**src/rtl/fifo_wr_arbiter_if.sv**
```systemverilog
// Write-side bundle between the producers, the round-robin arbiter and the
// async FIFO write port.
interface fifo_wr_arbiter_if #(
  parameter int NUM_REQ    = 4,
  parameter int data_width = 8
);
  logic [NUM_REQ-1:0]            req;
  logic [NUM_REQ*data_width-1:0] req_data;
  logic                          full;
  logic [NUM_REQ-1:0]            ack;
  logic                          w_en;
  logic [data_width-1:0]         data_in;
  logic [$clog2(NUM_REQ)-1:0]    grant_id;
  logic                          busy;

  // master: producers plus FIFO flag; slave: the arbiter itself
  modport master (output req, req_data, full,
                  input  ack, w_en, data_in, grant_id, busy);
  modport slave  (input  req, req_data, full,
                  output ack, w_en, data_in, grant_id, busy);
endinterface

```
**src/rtl/fifo_wr_arbiter.sv**
```systemverilog
// Round-robin arbiter sharing one FIFO write port among NUM_REQ producers;
// the owner streams up to BURST words, stalling (never writing) on full.
module fifo_wr_arbiter #(
  parameter int NUM_REQ    = 4,
  parameter int data_width = 8,
  parameter int BURST      = 16
) (
  input logic               wclk,
  input logic               w_rst_n,
  fifo_wr_arbiter_if.slave  bus
);
  localparam int IDW = $clog2(NUM_REQ);
  localparam int CW  = $clog2(BURST + 1);

  typedef enum logic {IDLE, GRANT} state_t;

  state_t         state;
  logic [IDW-1:0] owner;
  logic [IDW-1:0] rr_ptr;
  logic [CW-1:0]  cnt;

  logic           xfer;
  logic [IDW-1:0] sel;
  logic [IDW-1:0] owner_inc;

  // Write strobe, ack and data are combinational so a granted word moves at
  // the very edge the FIFO samples it.
  always_comb begin
    // NOTE: every always_comb output gets a default first, so no path leaves
    // a value unassigned and no latch is inferred.
    xfer        = 1'b0;
    bus.w_en    = 1'b0;
    bus.ack     = '0;
    bus.data_in = '0;
    if (state == GRANT) begin
      xfer = bus.req[owner] & ~bus.full;
      if (xfer) begin
        bus.w_en    = 1'b1;
        bus.ack     = NUM_REQ'(1) << owner;
        bus.data_in = bus.req_data[int'(owner)*data_width +: data_width];
      end
    end
  end

  // First requester at or above rr_ptr, wrapping back to 0.
  always_comb begin
    logic found;
    sel   = '0;
    found = 1'b0;
    for (int k = 0; k < NUM_REQ; k++) begin
      if (!found && bus.req[(int'(rr_ptr) + k) % NUM_REQ]) begin
        sel   = IDW'((int'(rr_ptr) + k) % NUM_REQ);
        found = 1'b1;
      end
    end
  end

  assign owner_inc    = (owner == IDW'(NUM_REQ - 1)) ? '0 : owner + 1'b1;
  assign bus.grant_id = owner;
  assign bus.busy     = (state == GRANT);

  always_ff @(posedge wclk or negedge w_rst_n) begin
    // NOTE: sequential state uses non-blocking assignments so every register
    // samples pre-edge values regardless of statement order.
    if (!w_rst_n) begin
      state  <= IDLE;
      owner  <= '0;
      cnt    <= '0;
      rr_ptr <= '0;
    end else begin
      unique case (state)
        IDLE: begin
          if (|bus.req) begin
            owner <= sel;
            cnt   <= '0;
            state <= GRANT;
          end
        end
        GRANT: begin
          // While full the grant is frozen; release is only decided once full drops.
          if (!bus.full) begin
            if ((xfer && cnt == CW'(BURST - 1)) || !bus.req[owner]) begin
              state  <= IDLE;
              rr_ptr <= owner_inc;
            end else if (xfer) begin
              cnt <= cnt + 1'b1;
            end
          end
        end
        default: state <= IDLE;
      endcase
    end
  end
endmodule

```
**src/flat_wrapper.sv**
```systemverilog
// flat-port wrapper written by rule: the top's interface ports become plain ports
module fifo_wr_arbiter_flat 
#(
  parameter int NUM_REQ    = 4,
  parameter int data_width = 8,
  parameter int BURST      = 16
)
  (wclk, w_rst_n, bus_req, bus_req_data, bus_full, bus_ack, bus_w_en, bus_data_in, bus_grant_id, bus_busy);
  fifo_wr_arbiter_if #(.NUM_REQ(NUM_REQ), .data_width(data_width)) bus_i ();
  input logic wclk;
  input logic w_rst_n;
  input wire logic [$bits(bus_i.req)-1:0] bus_req;
  input wire logic [$bits(bus_i.req_data)-1:0] bus_req_data;
  input wire logic [$bits(bus_i.full)-1:0] bus_full;
  output wire logic [$bits(bus_i.ack)-1:0] bus_ack;
  output wire logic [$bits(bus_i.w_en)-1:0] bus_w_en;
  output wire logic [$bits(bus_i.data_in)-1:0] bus_data_in;
  output wire logic [$bits(bus_i.grant_id)-1:0] bus_grant_id;
  output wire logic [$bits(bus_i.busy)-1:0] bus_busy;
  assign bus_i.req = bus_req;
  assign bus_i.req_data = bus_req_data;
  assign bus_i.full = bus_full;
  assign bus_ack = bus_i.ack;
  assign bus_w_en = bus_i.w_en;
  assign bus_data_in = bus_i.data_in;
  assign bus_grant_id = bus_i.grant_id;
  assign bus_busy = bus_i.busy;
  fifo_wr_arbiter #(.NUM_REQ(NUM_REQ), .data_width(data_width), .BURST(BURST)) u_core (.wclk(wclk), .w_rst_n(w_rst_n), .bus(bus_i));
endmodule
```
**config.mk**
```make
export PLATFORM = asap7
export DESIGN_NAME = fifo_wr_arbiter_flat
export DESIGN_NICKNAME = d
export VERILOG_FILES = /design/src/rtl/fifo_wr_arbiter_if.sv /design/src/rtl/fifo_wr_arbiter.sv /design/src/flat_wrapper.sv
export SDC_FILE = /design/constraint.sdc
export NUM_CORES = 1
export LEC_CHECK = 0
export ABC_AREA = 1
export BUFFER_PORTS_ARGS = -buffer_cell BUFx3_ASAP7_75t_R
export CAP_MARGIN = 20
export CORE_MARGIN = 1
export CORE_UTILIZATION = 45
export CORNER = TC
export CTS_CLUSTER_DIAMETER = 40
export DETAILED_ROUTE_END_ITERATION = 8
export PLACE_DENSITY = 0.79
export SYNTH_ARGS = -nofsm -noshare
export SYNTH_HDL_FRONTEND = slang
export SYNTH_SLANG_ARGS = --single-unit
```
**constraint.sdc**
```tcl
# times in ps, capacitances in fF
create_clock -name wclk -period 240 [get_ports wclk]
set_clock_uncertainty 10 [all_clocks]
set_input_delay 12 -clock wclk [delete_from_list [all_inputs] [get_ports wclk]]
set_output_delay 12 -clock wclk [all_outputs]
set_load 0.5 [all_outputs]
```
# [Yosys cells after proc, flatten, opt, wreduce, memory -nomap -nowiden]
# Cells that the tools add are included.
[op_classes] mux=37 addsub=5 reduce_logical=16 order_cmp=5 eq_ne=6 shift=2 n_bitwise=6
[ops] operator="$shiftx A32 B6 Y8" count=1
[ops] operator="$mux W5" count=4
[ops] operator="$mux W1" count=17
[ops] operator="$mux W8" count=2
[ops] operator="$lt A3 B4 Y1 const B" count=3
[ops] operator="$bmux W1 S2" count=5
[ops] operator="$mux W2" count=5
[ops] operator="$pmux W5 S2" count=1
[ops] operator="$mux W4" count=2
[ops] operator="$lt A2 B3 Y1 const B" count=2
[ops] operator="$ne A2 B2 Y1 const B" count=3
[ops] operator="$reduce_or A2 Y1" count=3
[ops] operator="$add A5 B1 Y5 const B" count=1
[ops] operator="$eq A5 B4 Y1 const B" count=1
[ops] operator="$add A2 B1 Y2 const B" count=2
[ops] operator="$add A2 B2 Y2 const B" count=2
[ops] operator="$logic_and A1 B1 Y1" count=4
[ops] operator="$logic_not A1 Y1" count=4
[ops] operator="$reduce_and A4 Y1" count=1
[ops] operator="$reduce_or A4 Y1" count=1
[ops] operator="$shl A1 B2 Y4 const A" count=1
[ops] operator="$and A1 B1 Y1 const A" count=3
[ops] operator="$reduce_and A3 Y1" count=1
[ops] operator="$eq A2 B2 Y1 const B" count=1
[ops] operator="6 further kinds" count=7
[word_totals] word_cells=81 out_inout_bits=16 regBits=10

# [Logic depth before layout (Yosys ltp)]
# Gate-level depths: netlist of the first run.
[depth] word_depth=14 mapped_depth=8 mapped_depth_nobuf=8

# [Worst setup path before layout of the first run]
# Ideal clock, no wire load.
[synth_timing] path_kind="register to register" from="reg u_core.owner[0], in the netlist u_core.bus.grant_id[0]" to="reg u_core.cnt[1]" t_arrival_ps=237.2 slack_ps=-34.5 t_required_ps=202.7 period_less_slack_ps=274.5 path_stages_with_launch=7 path_cell_list="DFFASRHQNx1 -> AND2x4 -> AOI22x1 -> AOI21x1 -> AOI21x1 -> NAND2x1 -> OAI21x1"
[synth_between] elab_chain_len=8 elab_cells_between_ends=10 cone_classes="eq/ne (2); mux (3); bitwise (1); reduce/logical (4)"
[synth_lines] element="from (decl)" line="fifo_wr_arbiter.sv:18" source="logic [IDW-1:0] owner;"
[synth_lines] element="from (signal assigned)" line="fifo_wr_arbiter.sv:74" source="owner <= sel;"
[synth_lines] element="$bmux W1 S2 (*)" line="fifo_wr_arbiter.sv:36, fifo_wr_arbiter.sv:82"
[synth_lines] element="$mux W1 (implied by the code) (*)" line="fifo_wr_arbiter.sv:36, fifo_wr_arbiter.sv:82"
[synth_lines] element="$and A1 B1 Y1" line="fifo_wr_arbiter.sv:36" source="xfer = bus.req[owner] & ~bus.full;"
[synth_lines] element="$mux W1" line="fifo_wr_arbiter.sv:35" source="if (state == GRANT) begin"
[synth_lines] element="$logic_and A1 B1 Y1" line="fifo_wr_arbiter.sv:82" source="if ((xfer && cnt == CW'(BURST - 1)) || !bus.req[owner]) begin"
[synth_lines] element="$logic_or A1 B1 Y1" line="fifo_wr_arbiter.sv:82"
[synth_lines] element="$ne A2 B2 Y1 (no line)"
[synth_lines] element="$reduce_and A4 Y1 (no line) (*)"
[synth_lines] element="to (signal assigned)" line="fifo_wr_arbiter.sv:86" source="cnt <= cnt + 1'b1;"
[synth_lines] element="to (decl)" line="fifo_wr_arbiter.sv:20" source="logic [CW-1:0] cnt;"
# Every way passes the cells marked *; elsewhere a longest branch is shown, timed or not. The select of a mux whose other input is x is not followed.
# A chain may end at the register's enable or synchronous reset.

# [Final worst setup path of the first run]
[layout_timing] from="reg u_core.owner[0], in the netlist u_core.bus.grant_id[0]" to="out bus_ack[1]"
[layout_between] elab_chain_len=5 elab_cells_between_ends=6 cone_classes="shift (1); mux (4); bitwise (1)"
[layout_lines] element="$bmux W1 S2" line="fifo_wr_arbiter.sv:36"
[layout_lines] element="$mux W1 (implied by the code)" line="fifo_wr_arbiter.sv:36"
[layout_lines] element="$and A1 B1 Y1" line="fifo_wr_arbiter.sv:36"
[layout_lines] element="$mux W4 (*)" line="fifo_wr_arbiter.sv:37" source="if (xfer) begin"
[layout_lines] element="$mux W4 (*)" line="fifo_wr_arbiter.sv:35"
[layout_lines] element="to (decl)" line="flat_wrapper.sv:15" source="output wire logic [$bits(bus_i.ack)-1:0] bus_ack;"
# Marks and branches as above.

==> impl_metrics.env, run 1 <==
export IMPL_ys_warn_count=1
export IMPL_syn_avg_cell_area_um2=0.116
export IMPL_route_m4_wl_um=51
export IMPL_r2r_start="u_core.bus.grant_id[0]"
export IMPL_r2r_cells=8
export IMPL_m3_length_um=219
export IMPL_grt_pass1_wl_um=759
export IMPL_synthAdderAreaFrac_pct=0
export IMPL_coreArea_um2=35.9
export IMPL_drv_slew=0
export IMPL_grt_max_degree=15
export IMPL_dp_hpwl_um=381
export IMPL_synth_compound_area_share_pct=38.4
export IMPL_dpl_cell_area_um2=25.3
export IMPL_portBuffers=54
export IMPL_layout_drive_gt1_share_pct=53.5
export IMPL_worst_slack_ps=-38.0
export IMPL_grt_pass1_vias=1642
export IMPL_die_x_um=8.07
export IMPL_synth_comb_area_leader="compound AO/OA/AOI/OAI gates"
export IMPL_crit_fanout=14
export IMPL_cts_root_buf="BUFx2"
export IMPL_hold_viol=0
export IMPL_row_count=22
export IMPL_stdcell_area_um2=27.2
export IMPL_reg2reg_to="u_core.cnt[0]"
export IMPL_fin_crit_ps=278
export IMPL_crit_path_start_kind="flip-flop"
export IMPL_yosys_area_share_simple_pct=28.1
export IMPL_max_freq_mhz=3600
export IMPL_synth_cell_types=26
export IMPL_crit_type="reg -> out"
export IMPL_yosys_register_bits=10
export IMPL_detail_route_iter0_violations=18
export IMPL_wire_per_inst_um=1.61
export IMPL_power_density_mw_per_mm2=27700
export IMPL_dr_pass1_iters=2
export IMPL_totalWireLength_um=462
export IMPL_wl_m2_um=183
export IMPL_clk_latency_ps=40
export IMPL_cts_buffers=3
export IMPL_worstMarginPinSlew_ps=66.6
export IMPL_dieArea_um2=65.2
export IMPL_vias_per_cell=6.00
export IMPL_max_vdd_ir_drop_mv=7.85
export IMPL_violations="negative setup slack"
export IMPL_synth_cell_area_um2=16.6
export IMPL_postSynthCellCount=143
export IMPL_io_pins=55
export IMPL_gr_total_overflow=0
export IMPL_fin_setup_tns_ps=-574
export IMPL_n_antenna_cell=0
export IMPL_end_kind="output port"
export IMPL_final_util_pct=75.6
export IMPL_synthXorXnorAreaFrac_pct=2.90
export IMPL_initial_core_util_pct=46.2
export IMPL_nFillCells=183
export IMPL_cp_required_ps=218
export IMPL_crit_start="u_core.bus.grant_id[0]"
export IMPL_cts_buffer_depth=2
export IMPL_hp_class="in -> async"
export IMPL_rsz0062_at_grt="true"
export IMPL_clk_pin_slew_ps=20
export IMPL_grt_use_total_pct=9.11
export IMPL_cp_data_arrival_time_ps=256
export IMPL_status="finished, violations left"
export IMPL_yosysSeqAreaShare_pct=22.8
export IMPL_htreeDepth=1
export IMPL_finalSetupViolations=22
export IMPL_r2r_slack_ps=-23
export IMPL_drtAntennaViolNets=0
export IMPL_drc=0
export IMPL_cts_tree="done"
export IMPL_final_nets=283
export IMPL_gp_congestion=0.592
export IMPL_p_leak_uw=0.0236
export IMPL_max_slew_margin_pct=79.2
export IMPL_post_place_ws_ps=-20.2
export IMPL_cts_sinks=10
export IMPL_areaGrowthSynthToFinish_pct=63.6
export IMPL_die_h_um=8.07
export IMPL_maxCapViolations=0
export IMPL_fin_crit_sh_pct=116
export IMPL_via_count=1722
==> critical path, cell delays in order, from the launching register on <==
cell	delay, ps
DFFASRHQNx1	61
BUFx6f	27
INVx4	10
NOR2x2	10
AOI22x1	19
AOI21x1	18
BUFx6f	25
AND2x2	23
BUFx3	17
==> cells in the mapped netlist <==
library cell	instances	area [µm²]
NOR2x1	19	1.66
OA22x2	1	0.146
BUFx2	3	0.219
NAND2x1	15	1.31
XNOR2x2	1	0.160
TIEHIx1	1	0.0437
BUFx3	1	0.0875
INVx1	14	0.612
OA21x2	9	0.919
AO21x1	8	0.700
INVx3	1	0.0729
INVx2	3	0.175
DFFASRHQNx1	10	3.79
NOR2x2	1	0.146
OAI21x1	15	1.75
AND3x1	4	0.350
AOI22x1	2	0.292
OR4x1	1	0.102
AOI21x1	4	0.467
AO22x1	16	2.10
INVx4	1	0.0875
AND2x4	1	0.146
XOR2x2	2	0.321
OR3x1	3	0.262
NOR3x1	1	0.160
AND2x2	6	0.525
==> power breakdown <==
group	leakage [µW]	switching (µW)	total [µW]	internal [µW]
registers	0.00169	17.8	99.0	81.1
clock network	0.000443	17.1	43.7	26.6
logic	0.0215	294	610	316
total	0.0236	329	753	424
==> worst max-delay path by stage <==
stage                                   endpoint  slack, ps  cells after the start
after floorplan                    u_core.cnt[1]        -33                      7
after global placement    u_core.bus.grant_id[0]        -16                      8
after detailed placement  u_core.bus.grant_id[1]        -20                      7
after CTS                             bus_ack[2]        -36                      7
after global routing                  bus_ack[2]        -47                      8
final                                 bus_ack[1]        -38                      8
==> metal layers <==
metal | track usage, % | share of wire [%]
M2 | 21.3 | 40
M6 | 0 | 0
M4 | 2.77 | 11
M5 | 1.52 | 1.5
M3 | 18.5 | 47
M7 | 0 | 0
==> flip-flops by register name, summed over array words and instances, names as in the netlist <==
signal and flops:
u_core.bus.busy 1, u_core.rr_ptr 2, u_core.bus.grant_id 2, u_core.cnt 5
==> what timing repair did <==
item	in CTS	in global routing
hold buffers	3	0
setup buffers	6	0
resized for setup	13	2
pin swaps	20	7
cloned	1	0
setup endpoints to repair	22	22
endpoints found under the hold margin	10	0
==> logic make-up after synthesis <==
family / after synthesis
buffers and inverters: 23
DFF: 10
AOI/OAI and AO/OA: 55
and+or+nand+nor: 51
other: 1
xor gates and xnor gates: 3
==> through the flow <==
| step | hold slack, ps | instances | power (µW) |
|---|---|---|---|
| floorplan | -19.2 | 152 | 468 |
| global placement | -0.0164 | 273 | 641 |
| detailed placement | -0.128 | 273 | 652 |
| CTS | 2.50 | 287 | 751 |
| global route | 2.78 | 287 | 783 |
| finish | 2.20 | 287 | 753 |
==> final cells by class <==
cell class | count | area, µm² | area share, %
clock buffers | 4 | 0.394 | 1.45
inverters | 19 | 1.01 | 3.70
multi-input cells | 109 | 12.0 | 44.1
flip-flops and latches | 10 | 3.79 | 14.0
well taps | 44 | 1.28 | 4.72
tie cells | 10 | 0.437 | 1.61
repair buffers | 91 | 8.27 | 30.4
==> placed cells by master (no fill, tap or decap) <==
| cell | n |
|---|---|
| OAI21x1 | 15 |
| XNOR2x2 | 1 |
| OR4x1 | 1 |
| DFFASRHQNx1 | 10 |
| AND3x1 | 4 |
| AO21x1 | 8 |
| AO22x1 | 16 |
| XOR2x2 | 2 |
| AND2x4 | 2 |
| TIEHIx1 | 10 |
| INVx4 | 2 |
| OA22x2 | 1 |
| OR3x1 | 3 |
| INVx3 | 1 |
| INVx1 | 12 |
| BUFx2 | 6 |
| NAND2x2 | 1 |
| NAND2x1 | 14 |
| NOR2x1 | 13 |
| NOR3x1 | 1 |
| BUFx3 | 82 |
| NOR2x2 | 7 |
| OA21x2 | 9 |
| BUFx8 | 1 |
| AOI21x1 | 4 |
| BUFx6f | 6 |
| AND2x2 | 5 |
| AOI22x1 | 2 |
| INVx2 | 4 |
No activity file was read; power rests on OpenSTA's default activity.
==> run 2, diff against run 1 <==
- ABC_AREA: 1 -> 0
- ABC_CLOCK_PERIOD_IN_PS: not set -> 240
- CORE_UTILIZATION: 45 -> 44
- PLACE_DENSITY: 0.79 -> 0.77
==> impl_metrics.env, run 2 <==
export IMPL_synth_cell_area_um2=16.4
export IMPL_row_count=22
export IMPL_dpl_cell_area_um2=23.9
export IMPL_max_vdd_ir_drop_mv=7.28
export IMPL_clk_pin_slew_ps=21
export IMPL_yosys_area_top_type_share_pct=23.1
export IMPL_final_nets=273
export IMPL_totalWireLength_um=443
export IMPL_reg2reg_to="u_core.cnt[3]"
export IMPL_r2r_cells=9
export IMPL_postSynthCellCount=145
export IMPL_status="finished, violations left"
export IMPL_synthTopCellsByCount="AO21x1 (24), AND2x2 (19), INVx1 (12)"
export IMPL_portBuffers=54
export IMPL_htreeDepth=1
export IMPL_fin_crit_sh_pct=121
export IMPL_p_leak_uw=0.0239
export IMPL_violations="negative setup slack"
export IMPL_synthArstFlopShare_pct=100
export IMPL_cts_tree="done"
export IMPL_wl_m2_um=143
export IMPL_max_freq_mhz=3450
export IMPL_clk_latency_ps=40
export IMPL_hp_class="in -> async"
export IMPL_initial_core_util_pct=45.7
export IMPL_grt_use_total_pct=8.34
export IMPL_gp_congestion=0.553
export IMPL_n_antenna_cell=0
export IMPL_dp_hpwl_um=358
export IMPL_finalSetupViolations=21
export IMPL_worstMarginPinSlew_ps=69.9
export IMPL_hold_viol=0
export IMPL_crit_fanout=7
export IMPL_cts_buffers=3
export IMPL_die_h_um=8.11
export IMPL_cp_required_ps=218
export IMPL_fin_setup_tns_ps=-780
export IMPL_synth_area_leader_cell="DFFASRHQNx1"
export IMPL_route_m4_wl_um=32
export IMPL_via_count=1723
export IMPL_r2r_start="u_core.bus.grant_id[1]"
export IMPL_r2r_slack_ps=-31
export IMPL_dr_pass1_iters=2
export IMPL_cts_buffer_depth=2
export IMPL_die_x_um=8.11
export IMPL_end_kind="output port"
export IMPL_crit_start="u_core.bus.grant_id[1]"
export IMPL_areaGrowthSynthToFinish_pct=58.0
export IMPL_max_slew_margin_pct=78.1
export IMPL_layout_commonest_cell="BUFx3"
export IMPL_cts_sinks=10
export IMPL_cp_data_arrival_time_ps=268
export IMPL_cts_root_buf="BUFx2"
export IMPL_crit_path_start_kind="flip-flop"
export IMPL_top_layer="M5"
export IMPL_vias_per_cell=6.22
export IMPL_grt_pass1_wl_um=710
export IMPL_syn_avg_cell_area_um2=0.113
export IMPL_largest_register="u_core.cnt"
export IMPL_yosys_register_bits=10
export IMPL_yosysSeqAreaShare_pct=23.1
export IMPL_io_pins=55
export IMPL_synth_cell_types=29
export IMPL_power_density_mw_per_mm2=23700
export IMPL_grt_max_degree=12
export IMPL_dieArea_um2=65.7
export IMPL_rsz0062_at_grt="true"
export IMPL_maxCapViolations=0
export IMPL_coreArea_um2=35.9
export IMPL_synth_main_ff_cell="DFFASRHQNx1"
export IMPL_largest_reg_flops=5
export IMPL_ys_warn_count=1
export IMPL_synth_most_common_cell="AO21x1"
export IMPL_fin_crit_ps=290
export IMPL_detail_route_iter0_violations=60
export IMPL_layout_drive_gt1_share_pct=60.5
export IMPL_stdcell_area_um2=25.9
export IMPL_final_cell_mix="BUFx3 (70), AO21x1 (24), AND2x2 (16), INVx1 (12)"
export IMPL_gr_total_overflow=0
export IMPL_drtAntennaViolNets=0
export IMPL_m3_length_um=228
export IMPL_grt_pass1_vias=1677
export IMPL_crit_type="reg -> out"
export IMPL_wire_per_inst_um=1.60
export IMPL_drc=0
export IMPL_drv_slew=0
export IMPL_synthTopCellsByArea="DFFASRHQNx1 (23%), AO21x1 (13%), AND2x2 (10%)"
export IMPL_worst_slack_ps=-49.7
-- run 2: changes by cell type in the layout (fill, tap and decap cells not counted), sizes merged, moves of 10 or more --
cell,previous run,this run
AO22,16,0
AND2,7,19
AO21,8,25
NOR2,20,4
NAND2,15,5
OAI21,15,2
-- run 2: kinds of logic after synthesis --
kind of cell | Yosys count | share of synthesized area [%]
AOI/OAI and AO/OA | 48 | 31.6
xor gates and xnor gates | 1 | 0.977
buffers and inverters | 22 | 8.17
DFF | 10 | 23.1
other | 1 | 0.266
and+or+nand+nor | 63 | 35.9
-- run 2: cell type report --
cell class                 instances  area [µm²]
fill                             222        9.99
clock buffer                       4       0.394
multi-input combinational        113        11.8
tap                               44        1.28
inverter                          13       0.583
timing repair buffer              83        7.67
sequential                        10        3.79
tie                               10       0.437
-- run 2: worst max-delay path, stage by stage, from the launching register on --
cell	delay, ps
DFFASRHQNx1	62
BUFx6f	25
AND2x2	21
AO211x2	31
AND3x4	31
OA211x2	37
BUFx3	19
-- run 2: worst max path at each step --
stage                                end  slack (ps)  cells after the start
after floorplan            u_core.cnt[3]          -2                      6
final                     bus_data_in[3]         -50                      6
after detailed placement  bus_data_in[3]         -17                      5
after CTS                 bus_data_in[7]         -62                      6
after global placement    bus_data_in[1]         -13                      5
after global routing      bus_data_in[1]         -57                      6
-- run 2: stage by stage --
stage,hold WS [ps],utilization [%],std cells,worst slack [ps],power (µW)
detailed placement,0.261,66.4,261,-17.0,516
global placement,0.0906,66.4,261,-12.8,511
finish,2.13,72.2,277,-49.7,615
global route,3.14,72.2,277,-56.6,637
floorplan,-19.2,-,154,-2.12,389
CTS,2.77,69.8,271,-62.2,581
-- run 2: power breakdown --
group,leakage [µW],internal (µW),switching [µW]
clock network,0.000443,26.6,17.8
logic,0.0218,278,201
registers,0.00170,77.3,14.4
-- run 2: timing repair --
item	in CTS	in global routing
cloned	1	0
pin swaps	19	14
gates resized for setup	7	4
hold endpoints to repair	11	0
hold buffers	4	0
setup buffers	2	6
endpoints found under the setup margin	21	22
-- run 2: metal layers --
| metal | global-route usage, % | vias up |
|---|---|---|
| M1 | - | 679 |
| M5 | 5.18 | 0 |
| M3 | 17.3 | 112 |
| M6 | 0 | 0 |
| M2 | 16.1 | 885 |
| M4 | 2.25 | 47 |
| M7 | 0 | - |
==> run 3, diff against run 2 <==
- TNS_END_PERCENT: not set -> 20
==> impl_metrics.env, run 3 (synthesized netlist as in run 2, its figures left out) <==
export IMPL_wl_m2_um=143
export IMPL_reg2reg_to="u_core.rr_ptr[0]"
export IMPL_htreeDepth=1
export IMPL_maxCapViolations=0
export IMPL_slowest_delay_ps=79
export IMPL_hold_end="u_core.bus.grant_id[1]"
export IMPL_path_cells="BUFx6f -> AND2x2 -> AO21x1 -> OR2x2 -> OA211x2 -> BUFx3"
export IMPL_m3_length_um=221
export IMPL_grt_max_degree=12
export IMPL_max_freq_mhz=3410
export IMPL_worstMarginPinSlew_ps=59.7
export IMPL_fin_setup_tns_ps=-810
export IMPL_hold_ws_ps=4.35
export IMPL_row_count=22
export IMPL_crit_type="reg -> out"
export IMPL_layout_drive_gt1_share_pct=59.4
export IMPL_nFillCells=222
export IMPL_finalSetupViolations=22
export IMPL_io_pins=55
export IMPL_dr_pass1_iters=2
export IMPL_initial_core_util_pct=45.7
export IMPL_portBuffers=54
export IMPL_p_leak_uw=0.0224
export IMPL_die_h_um=8.11
export IMPL_switchingPower_uw=224
export IMPL_holdPathStages=4
export IMPL_numPlacedInstances=260
export IMPL_crit_path_start_kind="flip-flop"
export IMPL_gr_total_overflow=0
export IMPL_hp_class="in -> reg"
export IMPL_seqCellArea_um2=3.79
export IMPL_crit_slowest_cell="DFFASRHQNx1"
export IMPL_rsz0062_at_grt="true"
export IMPL_path_delay_family="flip-flops"
export IMPL_max_vdd_ir_drop_mv=6.40
export IMPL_cts_buffer_depth=2
export IMPL_multi_input_area_um2=11.4
export IMPL_drc=0
export IMPL_power_density_mw_per_mm2=23100
export IMPL_gp_congestion=0.488
export IMPL_pwr_share_seq_pct=16.4
export IMPL_grt_use_total_pct=8.48
export IMPL_dp_hpwl_um=364
export IMPL_max_slew_margin_pct=81.4
export IMPL_hp_start="bus_req[1]"
export IMPL_r2r_start="u_core.bus.grant_id[1]"
export IMPL_dieArea_um2=65.7
export IMPL_clk_pin_slew_ps=20
export IMPL_die_x_um=8.11
export IMPL_largest_reg_flops=5
export IMPL_via_count=1664
export IMPL_cts_root_buf="BUFx2"
export IMPL_final_util_pct=69.6
export IMPL_vias_per_cell=6.10
export IMPL_cts_tree="done"
export IMPL_largest_register="u_core.cnt"
export IMPL_clkPwrFrac_pct=5.1
export IMPL_grt_pass1_vias=1698
export IMPL_layout_commonest_cell="BUFx3"
export IMPL_final_nets=270
export IMPL_totalWireLength_um=439
export IMPL_cts_sinks=10
export IMPL_cp_data_arrival_time_ps=272
export IMPL_crit_fanout=10
export IMPL_r2r_cells=6
export IMPL_areaGrowthSynthToFinish_pct=52.2
export IMPL_cp_buffers_inverters=2
export IMPL_instances_no_fill=273
export IMPL_drv_slew=0
export IMPL_detail_route_iter0_violations=33
export IMPL_comb_power_share_pct=78.5
export IMPL_violations="negative setup slack"
export IMPL_drtAntennaViolNets=0
export IMPL_status="finished, violations left"
export IMPL_route_m4_wl_um=32
export IMPL_hold_viol=0
export IMPL_clk_latency_ps=40
export IMPL_worst_slack_ps=-53.6
export IMPL_fin_crit_ps=294
export IMPL_swShare_pct=39.0
export IMPL_end_kind="output port"
export IMPL_r2r_slack_ps=-31
export IMPL_internal_power_uw=352
export IMPL_final_cell_mix="BUFx3 (70), AO21x1 (24), AND2x2 (19), INVx1 (12)"
export IMPL_cp_required_ps=218
export IMPL_wire_per_inst_um=1.61
export IMPL_fin_crit_sh_pct=122
export IMPL_n_antenna_cell=0
export IMPL_cts_buffers=3
export IMPL_grt_pass1_wl_um=734
export IMPL_coreArea_um2=35.9
[run 3: cell count changes in the layout (fill, tap and decap cells not counted), sizes merged]
cell  before  now
BUF       87   83
[run 3: worst reg2reg max path, stage delays in order (launching register included)]
cell	delay (ps)
DFFASRHQNx1	79
AND2x2	33
AO211x2	27
BUFx3	22
OA211x2	44
NOR2x1	16
OA21x2	23
[run 3: what timing repair did]
item	CTS	global route
setup buffers	5	0
hold buffers	4	0
resized for setup	4	2
pin swaps	3	2
hold endpoints to repair	11	0
endpoints found under the setup margin	19	22
gates cloned	1	0
[run 3: worst max path at each step]
stage	from	to	slack (ps)	depth (start not counted)
floorplan	u_core.bus.grant_id[0]	u_core.cnt[3]	-2	6
global placement	u_core.bus.grant_id[1]	bus_data_in[1]	-19	6
detailed placement	u_core.bus.grant_id[1]	bus_data_in[0]	-25	6
CTS	u_core.bus.grant_id[1]	bus_data_in[1]	-51	6
global route	u_core.bus.grant_id[1]	bus_data_in[1]	-60	6
finish	u_core.bus.grant_id[1]	bus_data_in[1]	-54	6
[run 3: cell type report]
cell class	count	share of cell area, %
tie	10	1.75
timing repair buffer	80	28.9
sequential	10	15.2
multi-input combinational	113	45.8
tap	44	5.13
clock buffer	3	0.875
inverter	13	2.33
[run 3: metrics by stage]
stage	cell area, µm²	worst slack (ps)	total power (µW)
2_1_floorplan	16.9	-2.12	389
3_3_place_gp	23.8	-19.4	510
3_5_place_dp	23.8	-24.6	516
4_1_cts	24.9	-51.1	574
5_1_grt	25.0	-59.7	598
6_report	25.0	-53.6	576
[run 3: power groups by stage]
stage          clock network [µW]  registers (µW)  logic (µW)
2_1_floorplan                   0             105         284
3_3_place_gp                    0            95.5         414
3_5_place_dp                    0            95.9         420
4_1_cts                      29.4            94.4         450
5_1_grt                      30.5            95.9         472
6_report                     29.3            94.3         453
[run 3: metal layers]
metal | up-vias | GRT usage, % | part of all wire [%]
M1 | 672 | - | -
M2 | 839 | 16.9 | 33
M3 | 107 | 17.3 | 50
M4 | 46 | 2.00 | 7.3
M5 | 0 | 5.37 | 9.6
M6 | 0 | 0 | 0
M7 | - | 0 | 0
